### src/rtl/hs_pkg.sv
// Shared definitions for the high-speed sender/receiver link blocks.
package hs_pkg;

    localparam int unsigned HS_DATA_W     = 16;
    localparam int unsigned HS_BEAT_CNT_W = 16;
    localparam int unsigned HS_DEPTH      = 4;

    // Pointer width for a power-of-two buffer; a single-entry buffer still needs one bit.
    function automatic int unsigned hs_ptr_w(input int unsigned depth);
        return (depth > 1) ? $clog2(depth) : 1;
    endfunction

    localparam int unsigned HS_PTR_W = hs_ptr_w(HS_DEPTH);

    typedef struct packed {
        logic wr;
        logic drop;
    } hs_fifo_op_t;

endpackage

### src/rtl/hs_rx_fifo.sv
// First-word-fall-through circular buffer: storage, pointers and occupancy.
// Reports which operations took effect so the parent can track errors/counts.
module hs_rx_fifo
    import hs_pkg::*;
#(
    parameter int unsigned DATA_W = HS_DATA_W,
    parameter int unsigned DEPTH  = HS_DEPTH,
    localparam int unsigned PTR_W = hs_ptr_w(DEPTH),
    localparam int unsigned CNT_W = PTR_W + 1
) (
    input  logic              clk,
    input  logic              rst,
    input  logic              push_i,
    input  logic              pop_req_i,
    input  logic [DATA_W-1:0] data_i,
    output logic [DATA_W-1:0] data_o,
    output logic [CNT_W-1:0]  count_o,
    output logic [CNT_W-1:0]  count_nxt_o,
    output hs_fifo_op_t       op_o
);

    logic [DATA_W-1:0] mem_q [DEPTH];
    logic [PTR_W-1:0]  wr_ptr_q, wr_ptr_d;
    logic [PTR_W-1:0]  rd_ptr_q, rd_ptr_d;
    logic [CNT_W-1:0]  count_q, count_d;
    logic              wr_en, rd_en;

    // NOTE: every signal written here gets a default first, so no path leaves it unassigned and no latch is inferred.
    always_comb begin
        rd_en    = pop_req_i && (count_q != '0);
        // A full buffer still accepts a beat when the head retires on the same edge.
        wr_en    = push_i && ((count_q != CNT_W'(DEPTH)) || rd_en);
        wr_ptr_d = wr_ptr_q;
        rd_ptr_d = rd_ptr_q;
        count_d  = count_q;
        if (wr_en) begin
            wr_ptr_d = wr_ptr_q + PTR_W'(1);
        end
        if (rd_en) begin
            rd_ptr_d = rd_ptr_q + PTR_W'(1);
        end
        case ({wr_en, rd_en})
            2'b10:   count_d = count_q + CNT_W'(1);
            2'b01:   count_d = count_q - CNT_W'(1);
            default: count_d = count_q;
        endcase
    end

    // NOTE: storage has no reset; the pointers alone decide which entries are live.
    always_ff @(posedge clk) begin
        if (wr_en) begin
            mem_q[wr_ptr_q] <= data_i;
        end
    end

    // NOTE: sequential state uses non-blocking assignments so every register samples pre-edge values.
    always_ff @(posedge clk) begin
        if (rst) begin
            wr_ptr_q <= '0;
            rd_ptr_q <= '0;
            count_q  <= '0;
        end else begin
            wr_ptr_q <= wr_ptr_d;
            rd_ptr_q <= rd_ptr_d;
            count_q  <= count_d;
        end
    end

    assign data_o      = mem_q[rd_ptr_q];
    assign count_o     = count_q;
    assign count_nxt_o = count_d;
    assign op_o        = '{wr: wr_en, drop: push_i && !wr_en};

endmodule

### src/rtl/hs_rx_buffer.sv
// Receive-side elastic buffer: absorbs beats still in flight after ready drops,
// and tracks a sticky overflow flag plus a wrapping accepted-beat counter.
module hs_rx_buffer
    import hs_pkg::*;
#(
    parameter int unsigned DATA_W    = HS_DATA_W,
    parameter int unsigned DEPTH     = HS_DEPTH,
    parameter int unsigned READY_LAG = 1
) (
    input  logic                     clk,
    input  logic                     rst,
    input  logic [DATA_W-1:0]        data,
    input  logic                     valid,
    output logic                     ready,
    output logic [DATA_W-1:0]        data_out,
    output logic                     out_valid,
    input  logic                     out_ready,
    output logic                     overflow,
    output logic [HS_BEAT_CNT_W-1:0] beat_cnt
);

    localparam int unsigned CNT_W = hs_ptr_w(DEPTH) + 1;
    // (DEPTH - count) > READY_LAG+1 rewritten as a plain compare against a constant.
    localparam int unsigned READY_LIMIT = DEPTH - READY_LAG - 1;

    logic [CNT_W-1:0]         count, count_nxt;
    hs_fifo_op_t              op;
    logic                     ready_q, ready_d;
    logic                     overflow_q, overflow_d;
    logic [HS_BEAT_CNT_W-1:0] beat_cnt_q, beat_cnt_d;

    hs_rx_fifo #(
        .DATA_W (DATA_W),
        .DEPTH  (DEPTH)
    ) u_fifo (
        .clk         (clk),
        .rst         (rst),
        .push_i      (valid),
        .pop_req_i   (out_ready),
        .data_i      (data),
        .data_o      (data_out),
        .count_o     (count),
        .count_nxt_o (count_nxt),
        .op_o        (op)
    );

    always_comb begin
        ready_d    = count_nxt < CNT_W'(READY_LIMIT);
        overflow_d = overflow_q | op.drop;
        beat_cnt_d = op.wr ? beat_cnt_q + HS_BEAT_CNT_W'(1) : beat_cnt_q;
    end

    always_ff @(posedge clk) begin
        if (rst) begin
            ready_q    <= 1'b1;
            overflow_q <= 1'b0;
            beat_cnt_q <= '0;
        end else begin
            ready_q    <= ready_d;
            overflow_q <= overflow_d;
            beat_cnt_q <= beat_cnt_d;
        end
    end

    assign ready     = ready_q;
    assign out_valid = (count != '0);
    assign overflow  = overflow_q;
    assign beat_cnt  = beat_cnt_q;

endmodule

### config.mk
export PLATFORM = ihp-sg13g2
export DESIGN_NAME = hs_rx_buffer
export DESIGN_NICKNAME = d
export VERILOG_FILES = /design/src/rtl/hs_pkg.sv /design/src/rtl/hs_rx_fifo.sv /design/src/rtl/hs_rx_buffer.sv
export SDC_FILE = /design/constraint.sdc
export NUM_CORES = 1
export LEC_CHECK = 0
export BUFFER_PORTS_ARGS = -buffer_cell sg13g2_buf_4
export CAP_MARGIN = 20
export CORE_AREA = 18 18 142 145
export CTS_BUF_LIST = sg13g2_buf_4 sg13g2_buf_8
export CTS_CLUSTER_SIZE = 5
export DETAILED_ROUTE_END_ITERATION = 16
export DIE_AREA = 0 0 160 163
export PLACE_DENSITY = 0.75
export SLEW_MARGIN = 20
export SYNTH_ARGS = -nofsm -noshare
export SYNTH_HDL_FRONTEND = slang
export SYNTH_HIERARCHICAL = 1
export SYNTH_SLANG_ARGS = --single-unit
### constraint.sdc
create_clock -name clk -period 1.7 [get_ports clk]
set_input_delay 0.17 -clock clk [delete_from_list [all_inputs] [get_ports clk]]
set_output_delay 0.17 -clock clk [all_outputs]
set_load 0.02 [all_outputs]
### ihp-sg13g2_excerpts/config.mk
# Excerpt of ihp-sg13g2/config.mk
# A value set with ?= is a default, which the design's own settings replace.
export DONT_USE_CELLS += \
sg13g2_lgcp_1 \
sg13g2_sighold \
sg13g2_slgcp_1 \
sg13g2_dfrbp_2
export MIN_ROUTING_LAYER    ?= Metal2
export MAX_ROUTING_LAYER    ?= Metal5
### ihp-sg13g2_excerpts/tech.lef
# Excerpt of ihp-sg13g2/lef/sg13g2_tech.lef
LAYER Metal2
  TYPE ROUTING ;
  DIRECTION VERTICAL ;
  PITCH 0.48 ;
  WIDTH 0.20 ;
END Metal2
LAYER Metal3
  TYPE ROUTING ;
  DIRECTION HORIZONTAL ;
  PITCH 0.42 ;
  WIDTH 0.20 ;
END Metal3
LAYER Metal4
  TYPE ROUTING ;
  DIRECTION VERTICAL ;
  PITCH 0.48 ;
  WIDTH 0.20 ;
END Metal4
LAYER Metal5
  TYPE ROUTING ;
  DIRECTION HORIZONTAL ;
  PITCH 0.42 ;
  WIDTH 0.20 ;
END Metal5
# Excerpt of ihp-sg13g2/lef/sg13g2_stdcell.lef
SITE CoreSite
  CLASS CORE ;
  SIZE 0.48 BY 3.78 ;
END CoreSite
### ihp-sg13g2_excerpts/setRC.tcl
# Excerpt of ihp-sg13g2/setRC.tcl
# kohm/um and pF/um, for estimates until the routed wires are extracted.
set_layer_rc -layer Metal2 -resistance 2.53519E-03 -capacitance 1.69121E-04
set_layer_rc -layer Metal3 -resistance 1.54329E-03 -capacitance 1.82832E-04
set_layer_rc -layer Metal4 -resistance 6.31424E-04 -capacitance 1.66454E-04
set_layer_rc -layer Metal5 -resistance 6.84051E-04 -capacitance 8.57431E-05
set_wire_rc -signal -resistance 2.07259E-03 -capacitance 1.73072E-04
set_wire_rc -clock -resistance 2.48603E-03 -capacitance 1.44812E-04
### ihp-sg13g2_excerpts/cells.lib
/* Excerpt of the cell library that the flow read, with its values unchanged. Cells: for some kinds
   of gate, the type with the most total area after synthesis of run 1. Some cells of the worst
   setup path after layout of run 1 are included. Delay tables are given for some arcs of that path.
   Where several tables fit an arc's edges, the slowest sets its delay; tables that set no delay on
   this path are left out. Further tables are examples, with their first few index points only.
   Other cells, attributes and tables are omitted. */
/* ihp-sg13g2/lib/sg13g2_stdcell_typ_1p20V_25C.lib */
library (sg13g2_stdcell_typ_1p20V_25C) {
  delay_model : table_lookup;
  capacitive_load_unit (1,pf);
  leakage_power_unit : "1pW";
  time_unit : "1ns";
  voltage_unit : "1V";
  input_threshold_pct_fall : 50;
  input_threshold_pct_rise : 50;
  nom_temperature : 25;
  nom_voltage : 1.2;
  output_threshold_pct_fall : 50;
  output_threshold_pct_rise : 50;
  slew_lower_threshold_pct_fall : 20;
  slew_lower_threshold_pct_rise : 20;
  slew_upper_threshold_pct_fall : 80;
  slew_upper_threshold_pct_rise : 80;
  operating_conditions (sg13g2_stdcell_typ_1p20V_25C) {
    process : 1;
    temperature : 25;
    voltage : 1.2;
  }
  lu_table_template (TIMING_DELAY_7x7ds1) {
    variable_1 : input_net_transition;
    variable_2 : total_output_net_capacitance;
  }
  power_lut_template (passive_POWER_7x1ds1) {
    variable_1 : input_transition_time;
  }
  cell (sg13g2_buf_4) {
    area : 14.5152;
    pin (X) {
      direction : "output";
      function : "A";
      max_capacitance : 1.2;
      timing () {
        related_pin : "A";
        timing_sense : positive_unate;
        timing_type : combinational;
        cell_fall (TIMING_DELAY_7x7ds1) {
          index_1 ("0.0186, 0.0966, 0.174, 0.3294, 0.6408, 1.263, 2.5074");
          index_2 ("0.001, 0.0936, 0.156, 0.2592, 0.432, 0.72, 1.2");
          values ( \
            "0.0624446, 0.126646, 0.162059, 0.219971, 0.3164, 0.47678, 0.744084", \
            "0.0998451, 0.165055, 0.200625, 0.258456, 0.354944, 0.515315, 0.782426", \
            "0.124525, 0.191821, 0.227359, 0.285247, 0.381483, 0.541902, 0.809068", \
            "0.159644, 0.231784, 0.267445, 0.325087, 0.421314, 0.581694, 0.848629", \
            "0.206049, 0.287523, 0.324136, 0.381138, 0.476863, 0.636349, 0.903047", \
            "0.260422, 0.356317, 0.393672, 0.451581, 0.546171, 0.704788, 0.970741", \
            "0.316414, 0.433542, 0.476436, 0.536923, 0.632485, 0.792146, 1.05667" \
          );
        }
      }
    }
    pin (A) {
      direction : "input";
      capacitance : 0.00370215;
    }
  }
  cell (sg13g2_dfrbpq_1) {
    area : 48.9888;
    cell_leakage_power : 510.516;
    pin (Q) {
      direction : "output";
      function : "IQ";
      max_capacitance : 0.3;
      timing () {
        related_pin : "CLK";
        timing_sense : non_unate;
        timing_type : rising_edge;
        cell_rise (TIMING_DELAY_7x7ds1) {
          index_1 ("0.0186, 0.0966, 0.174, 0.3294, 0.6408, 1.263, 2.5074");
          index_2 ("0.001, 0.0234, 0.039, 0.0648, 0.108, 0.18, 0.3");
          values ( \
            "0.156312, 0.221556, 0.264872, 0.336742, 0.456284, 0.655461, 0.98727", \
            "0.193883, 0.259702, 0.303134, 0.374646, 0.494267, 0.693571, 1.02603", \
            "0.219552, 0.28525, 0.328671, 0.400172, 0.519756, 0.718981, 1.05283", \
            "0.258003, 0.323679, 0.367198, 0.438686, 0.558207, 0.75734, 1.0894", \
            "0.313349, 0.378983, 0.422406, 0.494019, 0.613563, 0.812697, 1.14462", \
            "0.389671, 0.455303, 0.498808, 0.570266, 0.689911, 0.889149, 1.22102", \
            "0.492522, 0.55849, 0.601935, 0.673454, 0.793027, 0.992345, 1.32417" \
          );
        }
      }
    }
    pin (CLK) {
      direction : "input";
      capacitance : 0.00276968;
      internal_power () {
        rise_power (passive_POWER_7x1ds1) {
          index_1 ("0.0186, 0.0966, 0.174");
          values ( \
            "0.0110468, 0.0106605, 0.0106869" \
          );
        }
      }
    }
    pin (D) {
      direction : "input";
      capacitance : 0.00141962;
    }
    pin (RESET_B) {
      direction : "input";
      capacitance : 0.00508666;
    }
    ff (IQ,IQN) {
      clear : "RESET_B'";
      clocked_on : "CLK";
      next_state : "D";
    }
  }
  cell (sg13g2_mux2_1) {
    area : 18.144;
    cell_leakage_power : 246.339;
    pin (X) {
      direction : "output";
      function : "(!S*A0)+(S*A1)";
      max_capacitance : 0.3;
    }
    pin (A0) {
      direction : "input";
      capacitance : 0.00278055;
    }
    pin (A1) {
      direction : "input";
      capacitance : 0.00288461;
    }
    pin (S) {
      direction : "input";
      capacitance : 0.00505031;
    }
  }
  cell (sg13g2_mux4_1) {
    area : 38.1024;
    pin (X) {
      direction : "output";
      function : "(A0*(!S0*!S1))+(A1*(S0*!S1))+(A2*(!S0*S1))+(A3*(S0*S1))";
      max_capacitance : 0.3;
      timing () {
        related_pin : "S0";
        timing_sense : negative_unate;
        timing_type : combinational;
        when : "(A2 * !A3 * S1)";
        cell_fall (TIMING_DELAY_7x7ds1) {
          index_1 ("0.0186, 0.0966, 0.174, 0.3294, 0.6408, 1.263, 2.5074");
          index_2 ("0.001, 0.0234, 0.039, 0.0648, 0.108, 0.18, 0.3");
          values ( \
            "0.194835, 0.275779, 0.316005, 0.376246, 0.473544, 0.633285, 0.898353", \
            "0.234428, 0.315231, 0.355565, 0.416041, 0.513167, 0.672991, 0.938279", \
            "0.259685, 0.3404, 0.380296, 0.440952, 0.538142, 0.697789, 0.963171", \
            "0.296848, 0.377372, 0.417106, 0.477745, 0.574825, 0.734406, 0.999884", \
            "0.352369, 0.433161, 0.472763, 0.533236, 0.630368, 0.789764, 1.05485", \
            "0.432988, 0.514317, 0.554269, 0.61458, 0.711835, 0.871289, 1.13639", \
            "0.545097, 0.628162, 0.66899, 0.729649, 0.827378, 0.987331, 1.25271" \
          );
        }
      }
    }
    pin (A0) {
      direction : "input";
      capacitance : 0.0027824;
    }
    pin (A1) {
      direction : "input";
      capacitance : 0.00275974;
    }
    pin (A2) {
      direction : "input";
      capacitance : 0.00278105;
    }
    pin (A3) {
      direction : "input";
      capacitance : 0.00284281;
    }
    pin (S0) {
      direction : "input";
      capacitance : 0.00824878;
    }
    pin (S1) {
      direction : "input";
      capacitance : 0.00501805;
    }
  }
  cell (sg13g2_nor2_1) {
    area : 7.2576;
    cell_leakage_power : 82.9235;
    pin (Y) {
      direction : "output";
      function : "!(A+B)";
      max_capacitance : 0.3;
    }
    pin (A) {
      direction : "input";
      capacitance : 0.00304068;
    }
    pin (B) {
      direction : "input";
      capacitance : 0.00291906;
    }
  }
}
; ---- Use of the excerpt's cells after synthesis of run 1
[synth_cells_by_type]
columns = lib_cell, n, total_area_um2
row1 = dfrbpq_1, 91, 4458.0
row2 = mux2_1, 54, 979.8
row3 = mux4_1, 16, 609.6
row4 = nor2_1, 25, 181.4
row5 = buf_4, 4, 58.1
row6 = other types (26), 110, 1273.7
row7 = all cells, 300, 7560.6

; ---- Worst setup path after layout of run 1, arc by arc
; With extracted wires. A load is pins plus wire; the timer also models wire resistance, so a delay can differ from the table's value at that load.
[layout_path_start]
path_kind = register to output
launch_clock_arrival_ns = 0.3296
[layout_path_arcs]
columns = lib_cell, arc, edge_in_out, wire_delay_in_ns, input_transition_ns, fanout, load_cap_pF, arc_delay_ns
row1 = dfrbpq_1, CLK to Q, rise to rise, 0.0000, 0.0352, 6, 0.0625, 0.3380
row2 = buf_1, A to X, rise to rise, 0.0002, 0.2569, 4, 0.0546, 0.2739
row3 = mux4_1, S0 to X, rise to fall, 0.0012, 0.2275, 1, 0.0096, 0.3033
row4 = buf_4, A to X, fall to fall, 0.0002, 0.0596, 1, 0.0225, 0.0970
[layout_path_end]
t_arrival_ns = 1.3436
t_required_ns = 1.5300
slack_ns = 0.1864

==> results of run 1 <==
-- Yosys cell counts, types with 3 or more instances --
master / instances / area, µm²
xor2_1: 9 / 130.6
nor2_1: 25 / 181.4
inv_1: 8 / 43.55
nor4_1: 3 / 32.66
nor3_2: 3 / 48.99
nand4_1: 4 / 43.55
dfrbpq_1: 91 / 4458
buf_1: 6 / 43.55
buf_4: 4 / 58.06
nand3_1: 5 / 45.36
nand2_1: 5 / 36.29
mux2_2: 12 / 239.5
o21ai_1: 10 / 90.72
xnor2_1: 10 / 145.2
mux4_1: 16 / 609.6
mux2_1: 54 / 979.8
nor3_1: 6 / 54.43
nor2b_1: 5 / 45.36
and2_1: 4 / 36.29
-- sequential cells by signal, indices dropped and copies added (netlist names), named ones only --
signal           count
u_fifo/mem_q        64
u_fifo/wr_ptr_q      2
ready                1
overflow             1
u_fifo/count_o       3
u_fifo/rd_ptr_q      2
beat_cnt            16
-- placed cells by master, fill, tap and decap left out, drive strengths merged --
master / instances
buf: 92
dfrbpq: 91
tiehi: 91
mux2: 66
nor2: 27
mux4: 16
inv: 13
xnor2: 10
o21ai: 10
xor2: 9
nor3: 9
nand2: 5
nand3: 5
nor2b: 5
nand4: 4
and2: 4
nor4: 3
or2: 3
nand2b: 3
or3: 2
a21oi: 2
and4: 1
dlygate4sd3: 1
a221oi: 1
-- power groups by stage --
stage | sequential (µW) | combinational [µW] | clock, µW
after floorplan | 3700 | 560 | 0
after global placement | 3760 | 763 | 0
after detailed placement | 3780 | 780 | 0
after CTS | 3750 | 787 | 1270
after global routing | 3780 | 848 | 1350
final | 3740 | 777 | 1240
-- how the worst max path moves through the flow --
stage | end | cells past startpoint | start | slack, ns
final | data_out[1] | 3 | flop | 0.19
after global routing | beat_cnt[10] | 8 | u_fifo/count_o[0] | 0.07
after CTS | data_out[1] | 3 | flop | 0.16
after detailed placement | beat_cnt[14] | 8 | u_fifo/count_o[0] | 0.27
after global placement | beat_cnt[14] | 8 | u_fifo/count_o[0] | 0.29
after floorplan | beat_cnt[15] | 9 | u_fifo/count_o[1] | 0.29
-- cell type report --
class	count	area, µm²	share of cell area (%)
Timing Repair Buffer	76	967.1	10.26
Sequential cell	91	4458	47.30
Multi-Input combinational cell	185	2878	30.53
Tie cell	91	660.4	7.007
Clock inverter	5	27.22	0.2887
Inverter	8	43.55	0.4620
Clock buffer	17	391.9	4.158
-- worst max-delay path: stages (launching register included) --
cell,delay [ns]
dfrbpq_1,0.34
buf_1,0.27
mux4_1,0.30
buf_4,0.10
-- metal layers --
metal | part of all wire, % | routed length [µm] | track usage, %
Metal5 | 0 | 0 | 0
Metal4 | 0.30 | 34 | 0
Metal3 | 43 | 4881 | 9.958
Metal2 | 57 | 6405 | 16.48
-- stage by stage --
step | instances | total power [µW] | util, % | worst slack, ns
2_1_floorplan | 389 | 4263 | - | 0.2891
3_3_place_gp | 450 | 4521 | 58.42 | 0.2879
3_5_place_dp | 450 | 4557 | 58.42 | 0.2654
4_1_cts | 473 | 5804 | 61.25 | 0.1565
5_1_grt | 473 | 5985 | 61.25 | 0.07484
6_report | 473 | 5757 | 61.25 | 0.1864
-- logic make-up after synthesis --
logic type             Yosys count  synth area share, %
buffers and inverters           22                2.784
flip-flops                      91                58.96
multiplexers                    82                24.19
AND/OR/NAND/NOR                 71                8.591
other                            2               0.1920
XOR/XNOR                        19                3.648
AO/OA/AOI/OAI                   13                1.632
==> results.cfg, run 1 <==
[timing]
slew-limit-headroom_pct = 88.95
rsz0062_at_grt = no
fin_crit_sh_pct = 89.04
drv_fanout = 1
clock_skew_ns = 0.004012
tightest_slew_ns = 0.2770
finalHoldViolCount = 0
period_minus_slack_ns = 1.514
setup_viol = 0
drv_slew = 0
holdWs_ns = 0.04077
max_freq_mhz = 660.7
finalSetupTns_ns = 0

[worst_setup_path]
reg2regPathDepth = 8
rrSetupSlack_ns = 0.24
r2r-end = beat_cnt[10]
critical_path_arrival_ns = 1.34
end_kind = output port
worstReg2RegStart = u_fifo/count_o[0]
cp-start-kind = flop
cp.required_ns = 1.53
crit_type = flop to output port
crit_fanout = 6

[pwr]
p_int_uw = 4784
clock_power_share_pct = 21.6
power_frac_comb_pct = 13.5
sw_frac_of_total_pct = 16.89
peakVddDrop_v = 0.01032
seq_power_share_pct = 64.9
p_leak_uw = 0.4336
powerDensity_mw_per_mm2 = 610.8
switchingPower_uw = 972.5

[layout]
final_cell_area_mm2 = 0.009426
diodes = 0
nets = 490
fillers = 759
layout-drive-gt1-share_pct = 20.30
synthToLayoutAreaGrowth_pct = 24.67

[clock_tree]
cts.sinks = 91
cts_setup_buffers = 0
cts_tree = built
path_clk_slew_ns = 0.04
cts-root-buf = buf_4
clk_latency_ns = 0.33
h-tree-depth = 4
clockBufferDepth = 2
hold_buffers = 1
numCtsBuffers = 17
postCtsResizedCells = 0

[yosys]
synth_area_mm2 = 0.007561
syn_area_per_cell_um2 = 25.20
synth_cells = 300
seq_area_frac_synth_pct = 58.96
synth_flop_cell = dfrbpq_1
yosysUniqueCellTypes = 31
synth_warnings = 4
synth_seq_cells = 91

[global_routing]
overflow = 0
grt.total_usage_pct = 6.399
antenna_found_initial = 0
grt_pass1_vias = 2887
grt_pass1_wl_mm = 18.86
grt_max_degree = 17

[detailed_routing]
drt-pass1-iter-count = 4
viasPerCell = 5.256
drcViolationCount = 0
routed_wirelength_mm = 11.32
dr_total_vias = 2486
antenna_left = 0
drt_iter0_drc = 78
wl_per_cell_um = 23.94

[die]
n_tap_cell = 0
fp.dieH_um = 163
ioPinCount = 55
coreArea_mm2 = 0.01539
core.rowCount = 33
initial_utilization_pct = 49.13
dieArea_mm2 = 0.02608
die_w_um = 160

[placed_design]
port_buffers = 54
hpwl_mm = 8.811
routabilityCongestion = 0.4958
postPlaceCellArea_mm2 = 0.008990

[job]
maxCapViolations = 0

[run_status]
status = complete, but fails checks
violations = fanout limit

[hold_path]
hold_end = u_fifo/mem_q[1][9]
min_from = data[9]
min-delay-path-class = input pin to flop
min_path_cells = 2
(Power assumes the default switching activity.)
==> run 2: changes to the inputs <==
- CORE_AREA: 18 18 142 145 -> 30 30 181 184
- DIE_AREA: 0 0 160 163 -> 0 0 211 214
- PLACE_DENSITY: 0.75 -> 0.55
- SKIP_LAST_GASP: not set -> 1
==> results.cfg, run 2 (same netlist as run 1, synthesis figures left out) <==
[pwr]
powerDensity_mw_per_mm2 = 612.6
p_leak_uw = 0.8897
power_uw = 5795
peakVddDrop_v = 0.003530

[clock_tree]
cts_setup_buffers = 0
cts.sinks = 91
postCtsResizedCells = 0
cts_tree = built
h-tree-depth = 4
hold_buffers = 0
clockBufferDepth = 2
path_clk_slew_ns = 0.03
clk_latency_ns = 0.23
numCtsBuffers = 17
cts-root-buf = buf_8

[layout]
fin_util_pct = 41.50
final_cell_mix = 91 x dfrbpq_1, 91 x tiehi, 54 x mux2_1, 54 x buf_4, 25 x nor2_1
largest_reg_flops = 64
multiInputGateArea_mm2 = 0.002878
nets = 491
regMostFlops = u_fifo/mem_q
instances_no_fill = 474
synthToLayoutAreaGrowth_pct = 25.10
seq_area_mm2 = 0.004458
diodes = 0
layout-drive-gt1-share_pct = 20.46
fillers = 1367

[worst_setup_path]
crit_fanout = 6
cp-start-kind = flop
worstReg2RegStart = u_fifo/count_o[0]
cp.required_ns = 1.81
crit_type = flop to flop
rrSetupSlack_ns = 0.24
end_kind = flop
crit_start = u_fifo/count_o[0]
critical_path_arrival_ns = 1.57

[run_status]
status = complete, but fails checks
violations = fanout limit

[detailed_routing]
routed_wirelength_mm = 12.73
dr_total_vias = 2551
wl_per_cell_um = 26.85
drt-pass1-iter-count = 4
drcViolationCount = 0
drt_iter0_drc = 92
viasPerCell = 5.382
antenna_left = 0

[timing]
setup_viol = 0
tightest_slew_ns = 0.4152
slew-limit-headroom_pct = 83.44
finalSetupTns_ns = 0
drv_fanout = 1
finalHoldViolCount = 0
fin_crit_sh_pct = 86.09
drv_slew = 0
max_freq_mhz = 683.2
clock_skew_ns = 0.002980
rsz0062_at_grt = no
period_minus_slack_ns = 1.464

[global_routing]
grt_pass1_vias = 2886
overflow = 0
grt_pass1_wl_mm = 19.48
grtUsagemetal2_pct = 9.092
antenna_found_initial = 0
grt.total_usage_pct = 3.918
busiest_layer = Metal2
grtUsagemetal3_pct = 6.818
use_metal4_pct = 0
grt_max_degree = 17

[die]
fp.dieH_um = 214
initial_utilization_pct = 33.18
n_tap_cell = 0
die_w_um = 211
core.rowCount = 40
ioPinCount = 55
coreArea_mm2 = 0.02279
dieArea_mm2 = 0.04515

[job]
maxCapViolations = 0

[hold_path]
min-delay-path-class = input pin to flop
min_from = rst

[placed_design]
hpwl_mm = 9.695
dpl.cell_count = 452
port_buffers = 54
routabilityCongestion = 0.4959
[run 2: power breakdown]
| part | total, µW | switching [µW] | internal, µW |
|---|---|---|---|
| sequential | 3740 | 174 | 3560 |
| clock | 1270 | 531 | 736 |
| combinational | 787 | 275 | 512 |
[run 2: path summary, 6_finish.rpt]
path,endpoint,depth (start not counted)
max,beat_cnt[14],8
min,u_fifo/count_o[0],2
max reg2reg,beat_cnt[14],8
min reg2reg,overflow,2
[run 2: layout make-up]
class,count,share of cell area [%]
clock buffer,17,4.239
clock inverter,5,0.2877
inverter,8,0.4604
multi-input combinational,185,30.42
sequential,91,47.13
tie,91,6.983
timing repair buffer,77,10.47
[run 2: critical path, stage by stage, from the launching register on]
cell      delay (ns)
dfrbpq_1        0.23
or2_2           0.15
o21ai_1         0.17
inv_1           0.15
nand4_1         0.14
buf_1           0.15
nor4_1          0.19
xnor2_1         0.13
nor2_1          0.04
[run 2: metrics by stage]
stage          worst slack, ns  area [µm²]  hold slack (ns)
2_1_floorplan           0.2891        8207           0.2228
3_3_place_gp            0.2677        9030           0.2990
3_5_place_dp            0.2454        9030           0.3079
4_1_cts                 0.2279        9458          0.07465
5_1_grt                 0.1224        9458          0.07166
6_report                0.2364        9458          0.08613
[run 2: per-layer routing]
| layer | share of wire [%] | vias up | wire [µm] |
|---|---|---|---|
| Metal1 | - | 1410 | - |
| Metal2 | 52 | 1129 | 6616 |
| Metal3 | 48 | 12 | 6053 |
| Metal4 | 0.44 | 0 | 56 |
| Metal5 | 0 | - | 0 |
==> run 3: changes to the inputs <==
- CTS_BUF_LIST: sg13g2_buf_4 sg13g2_buf_8 -> sg13g2_buf_4
- RECOVER_POWER: not set -> 25
==> results.cfg, run 3 (same netlist as run 1, synthesis figures left out) <==
[worst_setup_path]
crit_type = flop to flop
critical_path_arrival_ns = 1.70
rrSetupSlack_ns = 0.19
cp-start-kind = flop
reg2regPathDepth = 5
r2r-end = u_fifo/mem_q[2][15]
cp.required_ns = 1.88
crit_fanout = 8
worstReg2RegStart = u_fifo/count_o[0]
end_kind = flop

[clock_tree]
cts_tree = built
cts_setup_buffers = 0
hold_buffers = 0
path_clk_slew_ns = 0.05
clockBufferDepth = 2
h-tree-depth = 4
postCtsResizedCells = 0
cts.sinks = 91
numCtsBuffers = 17
clk_latency_ns = 0.30
cts-root-buf = buf_4

[timing]
layout_setup_ws_ns = 0.1874
period_minus_slack_ns = 1.513
clock_skew_ns = 0.004477
drv_slew = 0
finalSetupTns_ns = 0
slew-limit-headroom_pct = 82.80
max_freq_mhz = 661.1
setup_viol = 0
fin_crit_sh_pct = 88.98
tightest_slew_ns = 0.4313
drv_fanout = 1
rsz0062_at_grt = no
finalHoldViolCount = 0

[die]
n_tap_cell = 0
core.rowCount = 40
fp.dieH_um = 214
coreArea_mm2 = 0.02279
die_w_um = 211
initial_utilization_pct = 33.18
dieArea_mm2 = 0.04515
ioPinCount = 55

[detailed_routing]
wl_per_cell_um = 26.89
routed_wirelength_mm = 12.77
viasPerCell = 5.408
drcViolationCount = 0
antenna_left = 0
dr_total_vias = 2569
drt_iter0_drc = 66
drt-pass1-iter-count = 4

[global_routing]
grt_pass1_vias = 2885
grt_pass1_wl_mm = 19.39
overflow = 0
grt_max_degree = 17
antenna_found_initial = 0
grt.total_usage_pct = 3.897

[pwr]
clock_power_share_pct = 15.7
p_leak_uw = 0.8957
power_frac_comb_pct = 14.7
peakVddDrop_v = 0.002528
powerDensity_mw_per_mm2 = 583.3
sw_frac_of_total_pct = 17.13
seq_power_share_pct = 69.6
p_int_uw = 4435
switchingPower_uw = 916.9

[run_status]
status = complete, but fails checks
violations = fanout limit

[hold_path]
min_path_cells = 2
min_from = data[5]
min-delay-path-class = input pin to flop
hold_end = u_fifo/mem_q[2][5]

[layout]
final_cell_mix = 91 x dfrbpq_1, 91 x tiehi, 54 x mux2_1
synthToLayoutAreaGrowth_pct = 21.38
regMostFlops = u_fifo/mem_q
layout-drive-gt1-share_pct = 16.00
instances_no_fill = 475
nets = 492
diodes = 0
largest_reg_flops = 64

[placed_design]
place_ws_ns = 0.2454
routabilityCongestion = 0.4959
dpl.cell_count = 452
hpwl_mm = 9.695
port_buffers = 54

[job]
maxCapViolations = 0
## run 3: changes by cell type in the layout (fill, tap and decap cells not counted), sizes merged
cell,before,now
dlygate4sd3,0,1
## run 3: metrics by stage
stage / utilization, % / cell area, µm² / hold WS, ns / power [µW]
after detailed placement: 39.63 / 9030 / 0.3079 / 4570
after global placement: 39.63 / 9030 / 0.2990 / 4555
final: 40.27 / 9177 / 0.07120 / 5353
after CTS: 40.83 / 9304 / 0.0009860 / 5425
after floorplan: - / 8207 / 0.2228 / 4263
after global routing: 40.27 / 9177 / 0.02867 / 5583
## run 3: how the worst max path moves through the flow
stage                       from             endpoint  depth (start not counted)
6_report       u_fifo/count_o[0]  u_fifo/mem_q[2][15]                          5
5_1_grt        u_fifo/count_o[0]   u_fifo/mem_q[2][1]                          5
4_1_cts        u_fifo/count_o[0]   u_fifo/mem_q[0][1]                          5
3_5_place_dp   u_fifo/count_o[0]   u_fifo/mem_q[0][1]                          5
3_3_place_gp   u_fifo/count_o[0]         beat_cnt[14]                          8
2_1_floorplan  u_fifo/count_o[1]         beat_cnt[15]                          9
## run 3: worst max-delay path, cell delays in order, from the launching register on
cell and delay (ns):
dfrbpq_1 0.24, or2_1 0.16, o21ai_1 0.17, nor3_1 0.26, buf_1 0.32, mux2_2 0.24
## run 3: layout make-up
class | instances | area (µm²)
Inverter | 8 | 43.55
Tie cell | 91 | 660.4
Multi-Input combinational cell | 185 | 2865
Sequential cell | 91 | 4458
Timing Repair Buffer | 78 | 876.4
Clock buffer | 17 | 246.8
Clock inverter | 5 | 27.22
Fill cell | 1396 | 13610
## run 3: power groups by stage
stage | Sequential [µW] | Clock, µW | Combinational, µW
5_1_grt | 3770 | 959 | 858
4_1_cts | 3730 | 883 | 809
3_3_place_gp | 3760 | 0 | 793
2_1_floorplan | 3700 | 0 | 560
3_5_place_dp | 3770 | 0 | 798
6_report | 3730 | 841 | 785
## run 3: routing by layer
| metal | track usage (%) | part of all wire (%) | wire length, µm | up-vias |
|---|---|---|---|---|
| Metal4 | 0 | 0.74 | 95 | 0 |
| Metal5 | 0 | 0 | 0 | - |
| Metal3 | 6.811 | 47 | 6050 | 17 |
| Metal2 | 9.004 | 52 | 6627 | 1145 |
| Metal1 | - | - | - | 1407 |
